### config.mk
export PLATFORM = ihp-sg13g2
export DESIGN_NAME = onc_fetch_queue
export DESIGN_NICKNAME = d
export VERILOG_FILES = /design/src/rtl/onc_fetch_queue.sv
export SDC_FILE = /design/constraint.sdc
export NUM_CORES = 1
export LEC_CHECK = 0
export ABC_CLOCK_PERIOD_IN_PS = 1460
export BUFFER_PORTS_ARGS = -buffer_cell sg13g2_buf_2
export CORE_MARGIN = 22
export CORE_UTILIZATION = 58
export DETAILED_ROUTE_END_ITERATION = 7
export PLACE_DENSITY = 0.82
export SYNTH_ARGS = -nofsm -noshare
export SYNTH_HDL_FRONTEND = slang
export SYNTH_SLANG_ARGS = --single-unit
### constraint.sdc
create_clock -name clock -period 1.46 [get_ports clock]
set_clock_uncertainty 0.1 [all_clocks]
set_input_delay 0.219 -clock clock [delete_from_list [all_inputs] [get_ports clock]]
set_output_delay 0.219 -clock clock [all_outputs]
set_load 0.02 [all_outputs]
### src/rtl/onc_fetch_queue.sv
// Instruction prefetch queue: issues sequential fetches under a credit rule and buffers
// returned instructions with their addresses until decode accepts them.
module onc_fetch_queue #(
   parameter int          ADDR_W   = 16,
   parameter int          INST_W   = 16,
   parameter int          DEPTH    = 4,
   parameter int unsigned RESET_PC = 0
) (
   input  logic                       clock,
   input  logic                       n_rst,
   input  logic                       en,
   output logic [ADDR_W-1:0]          imem_addr,
   output logic                       imem_rd,
   input  logic [INST_W-1:0]          imem_din,
   input  logic                       br_en,
   input  logic [ADDR_W-1:0]          br_target,
   output logic [INST_W-1:0]          id_inst,
   output logic [ADDR_W-1:0]          id_pc,
   output logic                       id_valid,
   input  logic                       id_ready,
   output logic [$clog2(DEPTH):0]     q_count
);

   localparam int PW = $clog2(DEPTH);

   logic [ADDR_W-1:0] pc_reg;
   logic [ADDR_W-1:0] inflight_pc_reg;
   logic              inflight_reg;
   logic [PW-1:0]     wr_ptr_reg;
   logic [PW-1:0]     rd_ptr_reg;
   logic [PW:0]       count_reg;

   logic [INST_W-1:0] inst_mem [DEPTH];
   logic [ADDR_W-1:0] pc_mem   [DEPTH];

   logic              redirect;
   logic              issue;
   logic              push;
   logic              pop;
   logic [PW+1:0]     credit;

   // Occupancy plus the outstanding fetch; an issue is allowed only if its return has a free slot.
   assign credit   = {1'b0, count_reg} + {{(PW+1){1'b0}}, inflight_reg};
   assign redirect = en & br_en;
   assign issue    = n_rst & en & ~br_en & (credit < (PW+2)'(DEPTH));
   assign push     = inflight_reg & ~redirect;
   assign pop      = id_valid & id_ready & en & ~br_en;

   assign imem_addr = pc_reg;
   assign imem_rd   = issue;
   assign q_count   = count_reg;
   assign id_valid  = (count_reg != '0);
   assign id_inst   = id_valid ? inst_mem[rd_ptr_reg] : '0;
   assign id_pc     = id_valid ? pc_mem[rd_ptr_reg]   : '0;

   always_ff @(posedge clock or negedge n_rst) begin
      if (!n_rst) begin
         pc_reg          <= ADDR_W'(RESET_PC);
         inflight_pc_reg <= '0;
         inflight_reg    <= 1'b0;
         wr_ptr_reg      <= '0;
         rd_ptr_reg      <= '0;
         count_reg       <= '0;
      end else if (redirect) begin
         // Returning data for the old stream is dropped along with the queue.
         pc_reg       <= br_target;
         inflight_reg <= 1'b0;
         wr_ptr_reg   <= '0;
         rd_ptr_reg   <= '0;
         count_reg    <= '0;
      end else begin
         if (issue) begin
            pc_reg          <= pc_reg + 1'b1;
            inflight_pc_reg <= pc_reg;
            inflight_reg    <= 1'b1;
         end else if (inflight_reg) begin
            inflight_reg <= 1'b0;
         end
         if (push) begin
            wr_ptr_reg <= wr_ptr_reg + 1'b1;
         end
         if (pop) begin
            rd_ptr_reg <= rd_ptr_reg + 1'b1;
         end
         case ({push, pop})
            2'b10:   count_reg <= count_reg + 1'b1;
            2'b01:   count_reg <= count_reg - 1'b1;
            default: count_reg <= count_reg;
         endcase
      end
   end

   // Entry storage needs no reset: occupancy gates every read.
   always_ff @(posedge clock) begin
      if (push) begin
         inst_mem[wr_ptr_reg] <= imem_din;
         pc_mem[wr_ptr_reg]   <= inflight_pc_reg;
      end
   end

endmodule

Yosys cells after proc, flatten, opt, wreduce, memory -nomap -nowiden:

Memory sizes are Yosys's and may differ from the RTL's.
Cells that the tools add are included.

* register bits after elaboration: 40
* bits in writable memories: 128
* input port bits: 37
* output and inout port bits: 53
* logic and storage cells: 47
* memories kept: 2

* add/sub/neg operators: 6
* order comparisons: 1
* equality and inequality tests: 2
* mux-type cells: 14
* bitwise gates (word level): 10
* reduce and logical (&&, ||, !) cells: 6

Memory list
* inst_mem: depth 4, bits a word 16, rd ports 1, clocked after Yosys merged registers in 0, write ports 1, line 33 `logic [INST_W-1:0] inst_mem [DEPTH];`
* pc_mem: depth 4, bits a word 16, rd ports 1, clocked after Yosys merged registers in 0, write ports 1, line 34 `logic [ADDR_W-1:0] pc_mem [DEPTH];`

Operators by type and width (count)
* 16-bit two-way mux: 4
* 16-bit by 1-bit adder with 16-bit output (second input constant): 1
* 1-bit bitwise AND: 8
* 2-bit two-way mux: 4
* 3-bit one-hot mux with 2 select lines: 1
* 2-bit nonzero test: 3
* 3-bit nonzero test: 2
* 2-bit by 1-bit adder with 2-bit output (second input constant): 2
* 3-bit by 1-bit adder with 4-bit output: 1
* 4-bit by 3-bit less-than comparator with 1-bit output (second input constant): 1
* 1-bit two-way mux: 4
* 3-bit by 1-bit adder with 3-bit output (second input constant): 1
* 3-bit two-way mux: 1
* 3-bit by 1-bit subtractor with 3-bit output (second input constant): 1
* 2-bit by 1-bit equality test with 1-bit output (second input constant): 1
* 2-bit equality test (second input constant): 1
* 1-bit NOT: 2
* 2-bit AND reduction: 1

Logic depth before layout (Yosys ltp):

Gate-level depths: netlist of the first run.

* word-level depth: 7
* depth in mapped cells: 8

Worst setup path after synthesis of the first run:

OpenSTA, ideal clock, no wires.

* path type: register -> register
* start point: register pc_reg[0], in the netlist imem_addr[0]
* end point: register pc_reg[15], in the netlist imem_addr[15]
* setup time: 125 ps
* arrival: 1019 ps
* data required time: 1235 ps
* setup slack: 217 ps
* stages on the path, launching flop included: 8
* clock period less this slack: 1243 ps
* cell sequence: dfrbpq_1 and3_1 buf_4 nand4_1 buf_2 nor4_2 xnor2_1 a21oi_1

* cells in the longest elaborated chain, start to end: 3

Ends and longest elaborated chain
* start, declared: line 26 `logic [ADDR_W-1:0] pc_reg;`
* start signal, assigned: line 58 `pc_reg <= ADDR_W'(RESET_PC);`
* start signal, assigned: line 66 `pc_reg <= br_target;`
* start signal, assigned: line 73 `pc_reg <= pc_reg + 1'b1;`
* 16-bit by 1-bit adder with 16-bit output: line 73
* 16-bit two-way mux: line 72 `if (issue) begin`
* 16-bit two-way mux: line 64 `end else if (redirect) begin`

Every way passes these cells. The select of a mux whose other input is x is not followed.
A chain may end at the register's enable or synchronous reset.

Worst setup path after layout of the first run:

* start point: register rd_ptr_reg[0]
* end point: output id_inst[15]

* cells in the longest elaborated chain, start to end: 2

Ends and longest elaborated chain
* start, declared: line 30 `logic [PW-1:0] rd_ptr_reg;`
* start signal, assigned: line 83 `rd_ptr_reg <= rd_ptr_reg + 1'b1;`
* memory 4 x 16 bit
* 16-bit two-way mux: line 53 `assign id_inst = id_valid ? inst_mem[rd_ptr_reg] : '0;`
* end, declared: line 17 `output logic [INST_W-1:0] id_inst,`

Every way passes these cells.

==> results of run 1 <==
[cells in the mapped netlist (all sizes together), types with 5 or more instances]
| cell | instances | area share |
|---|---|---|
| xnor2 | 5 | 0.0051 |
| nor3 | 6 | 0.0039 |
| o21ai | 20 | 0.013 |
| nor2b | 35 | 0.023 |
| and2 | 5 | 0.0032 |
| mux2 | 138 | 0.18 |
| nor2 | 22 | 0.012 |
| buf | 42 | 0.033 |
| a22oi | 10 | 0.0077 |
| nand4 | 5 | 0.0039 |
| dfrbpq | 168 | 0.58 |
| nand3 | 8 | 0.0051 |
| nand2 | 25 | 0.013 |
| inv | 9 | 0.0055 |
| mux4 | 32 | 0.086 |
[cells by family (layout without fill, tap and decap cells)]
| kind of cell | count (synthesis) | count (layout) | share of synthesized area |
|---|---|---|---|
| mux | 170 | 170 | 0.264 |
| flops | 168 | 168 | 0.583 |
| simple gates | 120 | 120 | 0.0760 |
| buf+inv | 51 | 273 | 0.0388 |
| compound gates | 39 | 39 | 0.0279 |
| xor+xnor | 9 | 9 | 0.00926 |
| other cells | 1 | 128 | 0.000515 |
[worst max-delay path: stages (launching register included)]
cell and delay (ns):
dfrbpq_2 0.23, buf_1 0.11, buf_8 0.11, mux4_1 0.23
nor2b_1 0.08, buf_2 0.10
[per-layer routing]
metal   share of wire  up-vias
Metal2           0.55     2531
Metal1              -     2735
Metal3           0.42      136
Metal5              0        -
Metal4          0.031        0
[final timing paths]
kind | startpoint | endpoint | slack (ns) | cells after the start
hold / removal | br_target[14] | imem_addr[14] | 0.04 | 3
hold reg to reg | pc_mem[2][13] | pc_mem[2][13] | 0.22 | 1
setup reg to reg | inflight_reg | q_count[1] | 0.05 | 6
min in group asynchronous | n_rst | imem_addr[13] | 0.08 | 2
max in group asynchronous | n_rst | inflight_pc_reg[2] | 0.63 | 4
setup / recovery | rd_ptr_reg[0] | id_inst[15] | -0.09 | 5
[repair_timing]
action | CTS | global route
endpoints found under the setup margin | 34 | 40
hold endpoints to repair | 80 | 0
hold buffers | 33 | 0
cloned | 0 | 0
setup buffers | 2 | 16
pin swaps | 0 | 2
resized for setup | 50 | 28
[through the flow]
step | cell area [sq um] | hold WS, ns | setup TNS, ns | std cells | power, mW
final | 18700 | 0.0397 | -1.62 | 907 | 16.3
after global routing | 18700 | 0.0348 | -3.63 | 907 | 16.8
after CTS | 18400 | 0.00250 | -1.75 | 891 | 16.1
after detailed placement | 15900 | 0.211 | 0 | 799 | 11.0
after global placement | 15900 | 0.209 | 0 | 799 | 10.8
after floorplan | 15000 | 0.191 | 0 | 685 | 10.1
[layout make-up]
class	count	area, sq um
clock inverters	8	43.5
repair buffers	207	2550
tie cells	128	929
multi-input cells	338	5390
fillers	846	5370
clock buffers	49	1500
flip-flops and latches	168	8240
inverters	9	79.8
[where the power goes]
part	total (mW)	internal, mW	switching [mW]
Combinational	3.07	1.96	1.12
Sequential	8.44	7.88	0.551
Clock	4.77	3.26	1.50
==> impl_metrics.toml, run 1 <==
[status]
outcome = "complete, but fails checks"
violations = "max-fanout violations, negative setup slack"

[layout]
post-route-util = 0.777
drive_above_1_share = 0.233
area_growth_pct = 32.8
reg_top3 = "inst_mem x64, pc_mem x64"
nets = 938
layout_commonest_cell = "dfrbpq_1"
antenna_cells = 0
layout_common_cells = "dfrbpq_1, mux2_1, tiehi"

[clock_network]
cts-root-buf = "buf_8"
clkTransAtPathRegs_ns = 0.03
numCtsBuffers = 49
cts_sinks = 168
cts_buffer_depth = 3
clk_latency_ns = 0.37
cts_tree = "built"
htreeDepth = 5

[sta]
drv_fanout = 1
fmax_mhz = 645
tightest_slew_ns = 0.255
rsz0062_at_grt = "true"
slew_headroom = 0.898
min_period_ns = 1.55
setup_viol = 29
setup_ws_ns = -0.0906
hold_viol_final = 0
final_max_slew_viol_count = 0
post-route-period-util = 1.06

[grt]
grt_pass1_vias = 5790
grt_max_degree = 17
antenna_found_initial = 0
grt_first_pass_wirelength_um = 40100
grt_use_metal2 = 0.228
grt-busiest-layer = "Metal2"
grt-ovfl-total = 0
use_metal3 = 0.132
grtUsagemetal4 = 0.00237
grtUsageTotal = 0.0878

[placement]
place_congestion = 0.541
dp_slack_ns = 0.107
dp_hpwl_um = 18800
portBuffers = 89

[power]
vdd_drop_max_uv = 5710
leakagePower_nw = 519
cellPowerDensity_nw_per_um2 = 869

[worst_setup_path]
critPathMaxFanout = 6
crit_arrival_ns = 1.23
cp-start-kind = "flip-flop"
critPathCaptureType = "output port"
cp.required_ns = 1.14
critPathKind = "flip-flop to output port"

[logic_synthesis]
ys_ff_latch = 168
syn_avg_cell_area_sq_um = 25.3
synthFlopType = "dfrbpq_1"
synth_warnings = 1
synth_area_sq_um = 14100
synthesis.instances = 558
synth_cell_type_count = 34
ys_seq_area_frac = 0.583

[die]
die_area_sq_um = 40000
die_y_um = 200
floorplan.initialDensity = 0.585
row_count = 41
chipWidth_um = 200
fp.coreArea_sq_um = 24100
pin_count = 90
num_tap_cells = 0

[drt]
drc = 0
drt_wl_total_um = 26700
drt_iter0_drc = 216
wl_metal2_um = 14800
num_vias = 5402
wl_metal4_um = 822
avgRoutedWirePerCell_um = 29.5
wl_metal3_um = 11100
vias_per_cell = 5.96
detail-route-antenna-nets = 0
first_pass_iters = 5

[min_path]
hold_class = "primary input to flip-flop"

[run]
maxCapViolCount = 0
Note: power is estimated with default switching activity, not from simulation.
==> inputs of run 2 (changes only) <==
RECOVER_POWER = 50   (was default)
TNS_END_PERCENT = 1   (was default)
==> run 2 against run 1 <==
  * The run still ends with max-fanout violations, negative setup slack unresolved
  * Final area is 2.0% lower
  * Utilization down 1.6 points
  * Sequential cell count stayed put
  * Largest power group unchanged
==> impl_metrics.toml, run 2 (same netlist as run 1, synthesis figures left out) <==
[die]
floorplan.initialDensity = 0.585
fp.coreArea_sq_um = 24100
num_tap_cells = 0
chipWidth_um = 200
pin_count = 90
die_area_sq_um = 40000
die_y_um = 200
row_count = 41

[grt]
grt_max_degree = 17
grt_first_pass_wirelength_um = 39800
grtUsageTotal = 0.0870
grt-ovfl-total = 0
grt_pass1_vias = 5767
antenna_found_initial = 0

[worst_setup_path]
slowest_delay_ns = 0.25
crit-reg2reg-launch = "inflight_reg"
critPathMaxFanout = 8
crit_slowest_cell = "dfrbpq_2"
crit_arrival_ns = 1.22
cp.required_ns = 1.14
path_cells = "buf_16 -> buf_16 -> mux4_1 -> nor2b_2 -> buf_8"
critPathCaptureType = "output port"
r2r_setup_slack_ns = 0.05
r2r-end = "q_count[1]"
critPathKind = "flip-flop to output port"
crit_top_cell = "buf_16"
ff2ff_path_depth = 6
cp-start-kind = "flip-flop"

[placement]
dp_hpwl_um = 18800
postPlaceCellArea_sq_um = 15900
portBuffers = 89
dp.cells = 799
place_congestion = 0.541
dp_slack_ns = 0.107

[sta]
post-route-period-util = 1.06
rsz0062_at_grt = "true"
tightest_slew_ns = 0.279
setup_ws_ns = -0.0806
min_period_ns = 1.54
hold_viol_final = 0
fmax_mhz = 649
slew_headroom = 0.889
setup_viol = 33
drv_fanout = 1
final_max_slew_viol_count = 0

[clock_network]
clkTransAtPathRegs_ns = 0.03
cts_buffer_depth = 3
cts-root-buf = "buf_8"
htreeDepth = 5
cts_tree = "built"
clk_latency_ns = 0.37
numCtsBuffers = 49
cts_sinks = 168

[power]
leakagePower_nw = 533
vdd_drop_max_uv = 5830
cellPowerDensity_nw_per_um2 = 874

[run]
maxCapViolCount = 0

[drt]
avgRoutedWirePerCell_um = 28.7
drt_iter0_drc = 239
highest_layer = "Metal4"
detail-route-antenna-nets = 0
wl_metal2_um = 13900
first_pass_iters = 4
wl_metal3_um = 11000
drc = 0
drt_wl_total_um = 25600
vias_per_cell = 5.94
num_vias = 5288
wl_metal4_um = 730

[layout]
nets = 921
final_cell_area_sq_um = 18400
final_cells = 890
layout_commonest_cell = "dfrbpq_1"
layout_common_cells = "dfrbpq_1, mux2_1, tiehi"
reg_top3 = "inst_mem x64, pc_mem x64"
area_growth_pct = 30.1
drive_above_1_share = 0.187
antenna_cells = 0

[min_path]
hold-path-cell-count = 3
hold_class = "primary input to flip-flop"
hold_start = "br_target[14]"
min_to = "imem_addr[14]"

[status]
outcome = "complete, but fails checks"
violations = "max-fanout violations, negative setup slack"
run 2: worst max-delay path, delay by kind of cell (launching register included):
family,cells,cell delay (ns)
buf+inv,3,0.28
flops,1,0.25
simple gates,1,0.10
mux,1,0.22
run 2: power breakdown:
group	total (mW)	switching [mW]	internal [mW]
logic	2.86	1.05	1.81
registers	8.43	0.541	7.88
clock network	4.76	1.50	3.26
total	16.0	3.09	13.0
run 2: layer usage:
metal / up-vias / GRT usage
Metal4: 0 / 0.00237
Metal5: - / 0
Metal2: 2472 / 0.224
Metal1: 2702 / -
Metal3: 114 / 0.133
run 2: layout make-up:
| type | instances | area [sq um] |
|---|---|---|
| repair buffers | 190 | 2210 |
| tie cells | 128 | 929 |
| clock inverters | 8 | 43.5 |
| inverters | 9 | 78.0 |
| fillers | 872 | 5750 |
| flip-flops and latches | 168 | 8240 |
| clock buffers | 49 | 1500 |
| multi-input cells | 338 | 5360 |
run 2: what timing repair did:
action	CTS	global route
setup buffers	1	0
endpoints found under the hold margin	80	0
pin swaps	0	1
setup endpoints to repair	34	35
resized for setup	32	24
hold buffers	33	0
run 2: how the worst max path moves through the flow:
stage,from,to,slack [ns],cells past startpoint
after floorplan,imem_addr[0],imem_addr[15],0.22,7
after global placement,en,inflight_pc_reg[13],0.14,7
after detailed placement,en,inflight_pc_reg[12],0.11,7
after CTS,rd_ptr_reg[0],id_pc[8],-0.09,4
after global routing,rd_ptr_reg[0],id_pc[9],-0.14,5
final,rd_ptr_reg[0],id_pc[9],-0.08,5
run 2: metrics by stage:
| step | hold WS, ns | util | power (mW) | setup TNS [ns] |
|---|---|---|---|---|
| after floorplan | 0.191 | - | 10.1 | 0 |
| after global placement | 0.209 | 0.661 | 10.8 | 0 |
| after detailed placement | 0.211 | 0.661 | 11.0 | 0 |
| after CTS | 0.00250 | 0.757 | 16.0 | -2.33 |
| after global routing | 0.00232 | 0.762 | 16.6 | -3.61 |
| final | 0.0181 | 0.762 | 16.0 | -1.41 |
==> inputs of run 3 (changes only) <==
CORE_UTILIZATION = 50   (was 58)
CTS_BUF_LIST = sg13g2_buf_16   (was default)
PLACE_DENSITY = 0.72   (was 0.82)
==> run 3 against run 2 <==
  * The flow finishes with violations (max-fanout violations)
  * Global-route usage down 1.1 points
  * Sequential cell count did not move
  * Maximum frequency grew 7.3%
  * Wire length decreased by 1.8%
  * Clock power up 39%
  * First-iteration DRC count is 32% lower
  * Power is 11% higher
  * Worst setup slack gained 0.11 ns
  * Sequential power about the same
  * Combinational power shrank 5%
  * Die area up 12%
  * Non-clock buffer count fell by 23
  * Highest routed layer is now Metal5
==> impl_metrics.toml, run 3 (same netlist as run 1, synthesis figures left out) <==
[grt]
grt_max_degree = 17
grt_first_pass_wirelength_um = 39100
grt_pass1_vias = 5649
grt-ovfl-total = 0
antenna_found_initial = 0
grtUsageTotal = 0.0756

[layout]
nets = 898
drive_above_1_share = 0.182
area_growth_pct = 31.2
fillers = 1223
final_cells = 867
reg_top3 = "inst_mem x64, pc_mem x64"
layout_common_cells = "dfrbpq_1, mux2_1, tiehi"
post-route-util = 0.664
final_cell_area_sq_um = 18500
antenna_cells = 0
layout_commonest_cell = "dfrbpq_1"

[run]
maxCapViolCount = 0

[placement]
portBuffers = 89
dp.cells = 802
postPlaceCellArea_sq_um = 16000
dp_hpwl_um = 18600
dp_slack_ns = 0.0523
place_congestion = 0.548

[sta]
fmax_mhz = 697
setup_viol = 0
slew_headroom = 0.888
final_max_slew_viol_count = 0
drv_fanout = 1
min_period_ns = 1.44
hold_viol_final = 0
rsz0062_at_grt = "true"
hold_slack_ns = 0.0275
post-route-period-util = 0.983
setup_ws_ns = 0.0249
tightest_slew_ns = 0.282
finalSetupTns_ns = 0

[die]
row_count = 44
die_y_um = 212
num_tap_cells = 0
chipWidth_um = 212
pin_count = 90
floorplan.initialDensity = 0.506
die_area_sq_um = 44900
fp.coreArea_sq_um = 27900

[status]
violations = "max-fanout violations"
outcome = "complete, but fails checks"

[worst_setup_path]
critPathMaxFanout = 4
ff2ff_path_depth = 6
crit_arrival_ns = 1.12
critPathCaptureType = "output port"
cp.required_ns = 1.14
cp-start-kind = "flip-flop"
critPathKind = "flip-flop to output port"

[drt]
avgRoutedWirePerCell_um = 29.0
vias_per_cell = 5.88
first_pass_iters = 4
drt_wl_total_um = 25100
detail-route-antenna-nets = 0
num_vias = 5094
drt_iter0_drc = 163
drc = 0

[power]
cellPowerDensity_nw_per_um2 = 959
design_power_total_mw = 17.8
leakagePower_nw = 748
vdd_drop_max_uv = 17300

[clock_network]
cts_tree = "built"
clkTransAtPathRegs_ns = 0.02
htreeDepth = 5
cts_buffer_depth = 3
cts-root-buf = "buf_16"
clk_latency_ns = 0.28
numCtsBuffers = 49
cts_sinks = 168

[min_path]
hold-path-cell-count = 3
hold_class = "primary input to flip-flop"
[run 3: cell types whose count changed in the layout (fill, tap and decap cells not counted), sizes merged]
cell         before  now
buf             206  213
dlygate4sd3      33    3
[run 3: cell type report]
class	count	area, sq um	area share
Clock buffer	49	2220	0.120
Clock inverter	8	43.5	0.00235
Inverter	9	78.0	0.00421
Multi-Input combinational cell	338	5350	0.289
Sequential cell	168	8230	0.445
Tie cell	128	929	0.0502
Timing Repair Buffer	167	1650	0.0894
[run 3: worst paths after layout]
path | startpoint | endpoint | slack, ns
hold reg to reg | inst_mem[1][1] | inst_mem[1][1] | 0.21
min in group asynchronous | n_rst | imem_addr[15] | 0.29
setup / recovery | rd_ptr_reg[0] | id_pc[1] | 0.02
max in group asynchronous | n_rst | inflight_pc_reg[2] | 0.44
setup reg to reg | imem_addr[4] | imem_addr[15] | 0.15
hold / removal | br_target[12] | imem_addr[12] | 0.03
[run 3: power breakdown]
part	total, mW	switching (mW)	internal, mW
clock network	6.63	1.76	4.87
registers	8.40	0.509	7.89
logic	2.73	1.03	1.69
total	17.8	3.30	14.5
[run 3: critical path: stages, from the launching register on]
cell	delay (ns)
dfrbpq_2	0.21
buf_8	0.10
buf_4	0.11
mux4_1	0.23
nor2b_2	0.09
buf_2	0.10
[run 3: routing by layer]
| layer | global-route usage | up-vias | wire (um) |
|---|---|---|---|
| Metal1 | - | 2671 | - |
| Metal2 | 0.185 | 2358 | 13300 |
| Metal3 | 0.123 | 63 | 11400 |
| Metal4 | 0.00119 | 2 | 359 |
| Metal5 | 0 | - | 7 |
[run 3: repair_timing]
action                                  in CTS  in global routing
gates resized for setup                     25                 16
setup buffers                                0                  5
hold endpoints to repair                     3                  0
hold buffers                                 3                  0
pin swaps                                    0                  1
endpoints found under the setup margin      32                 31
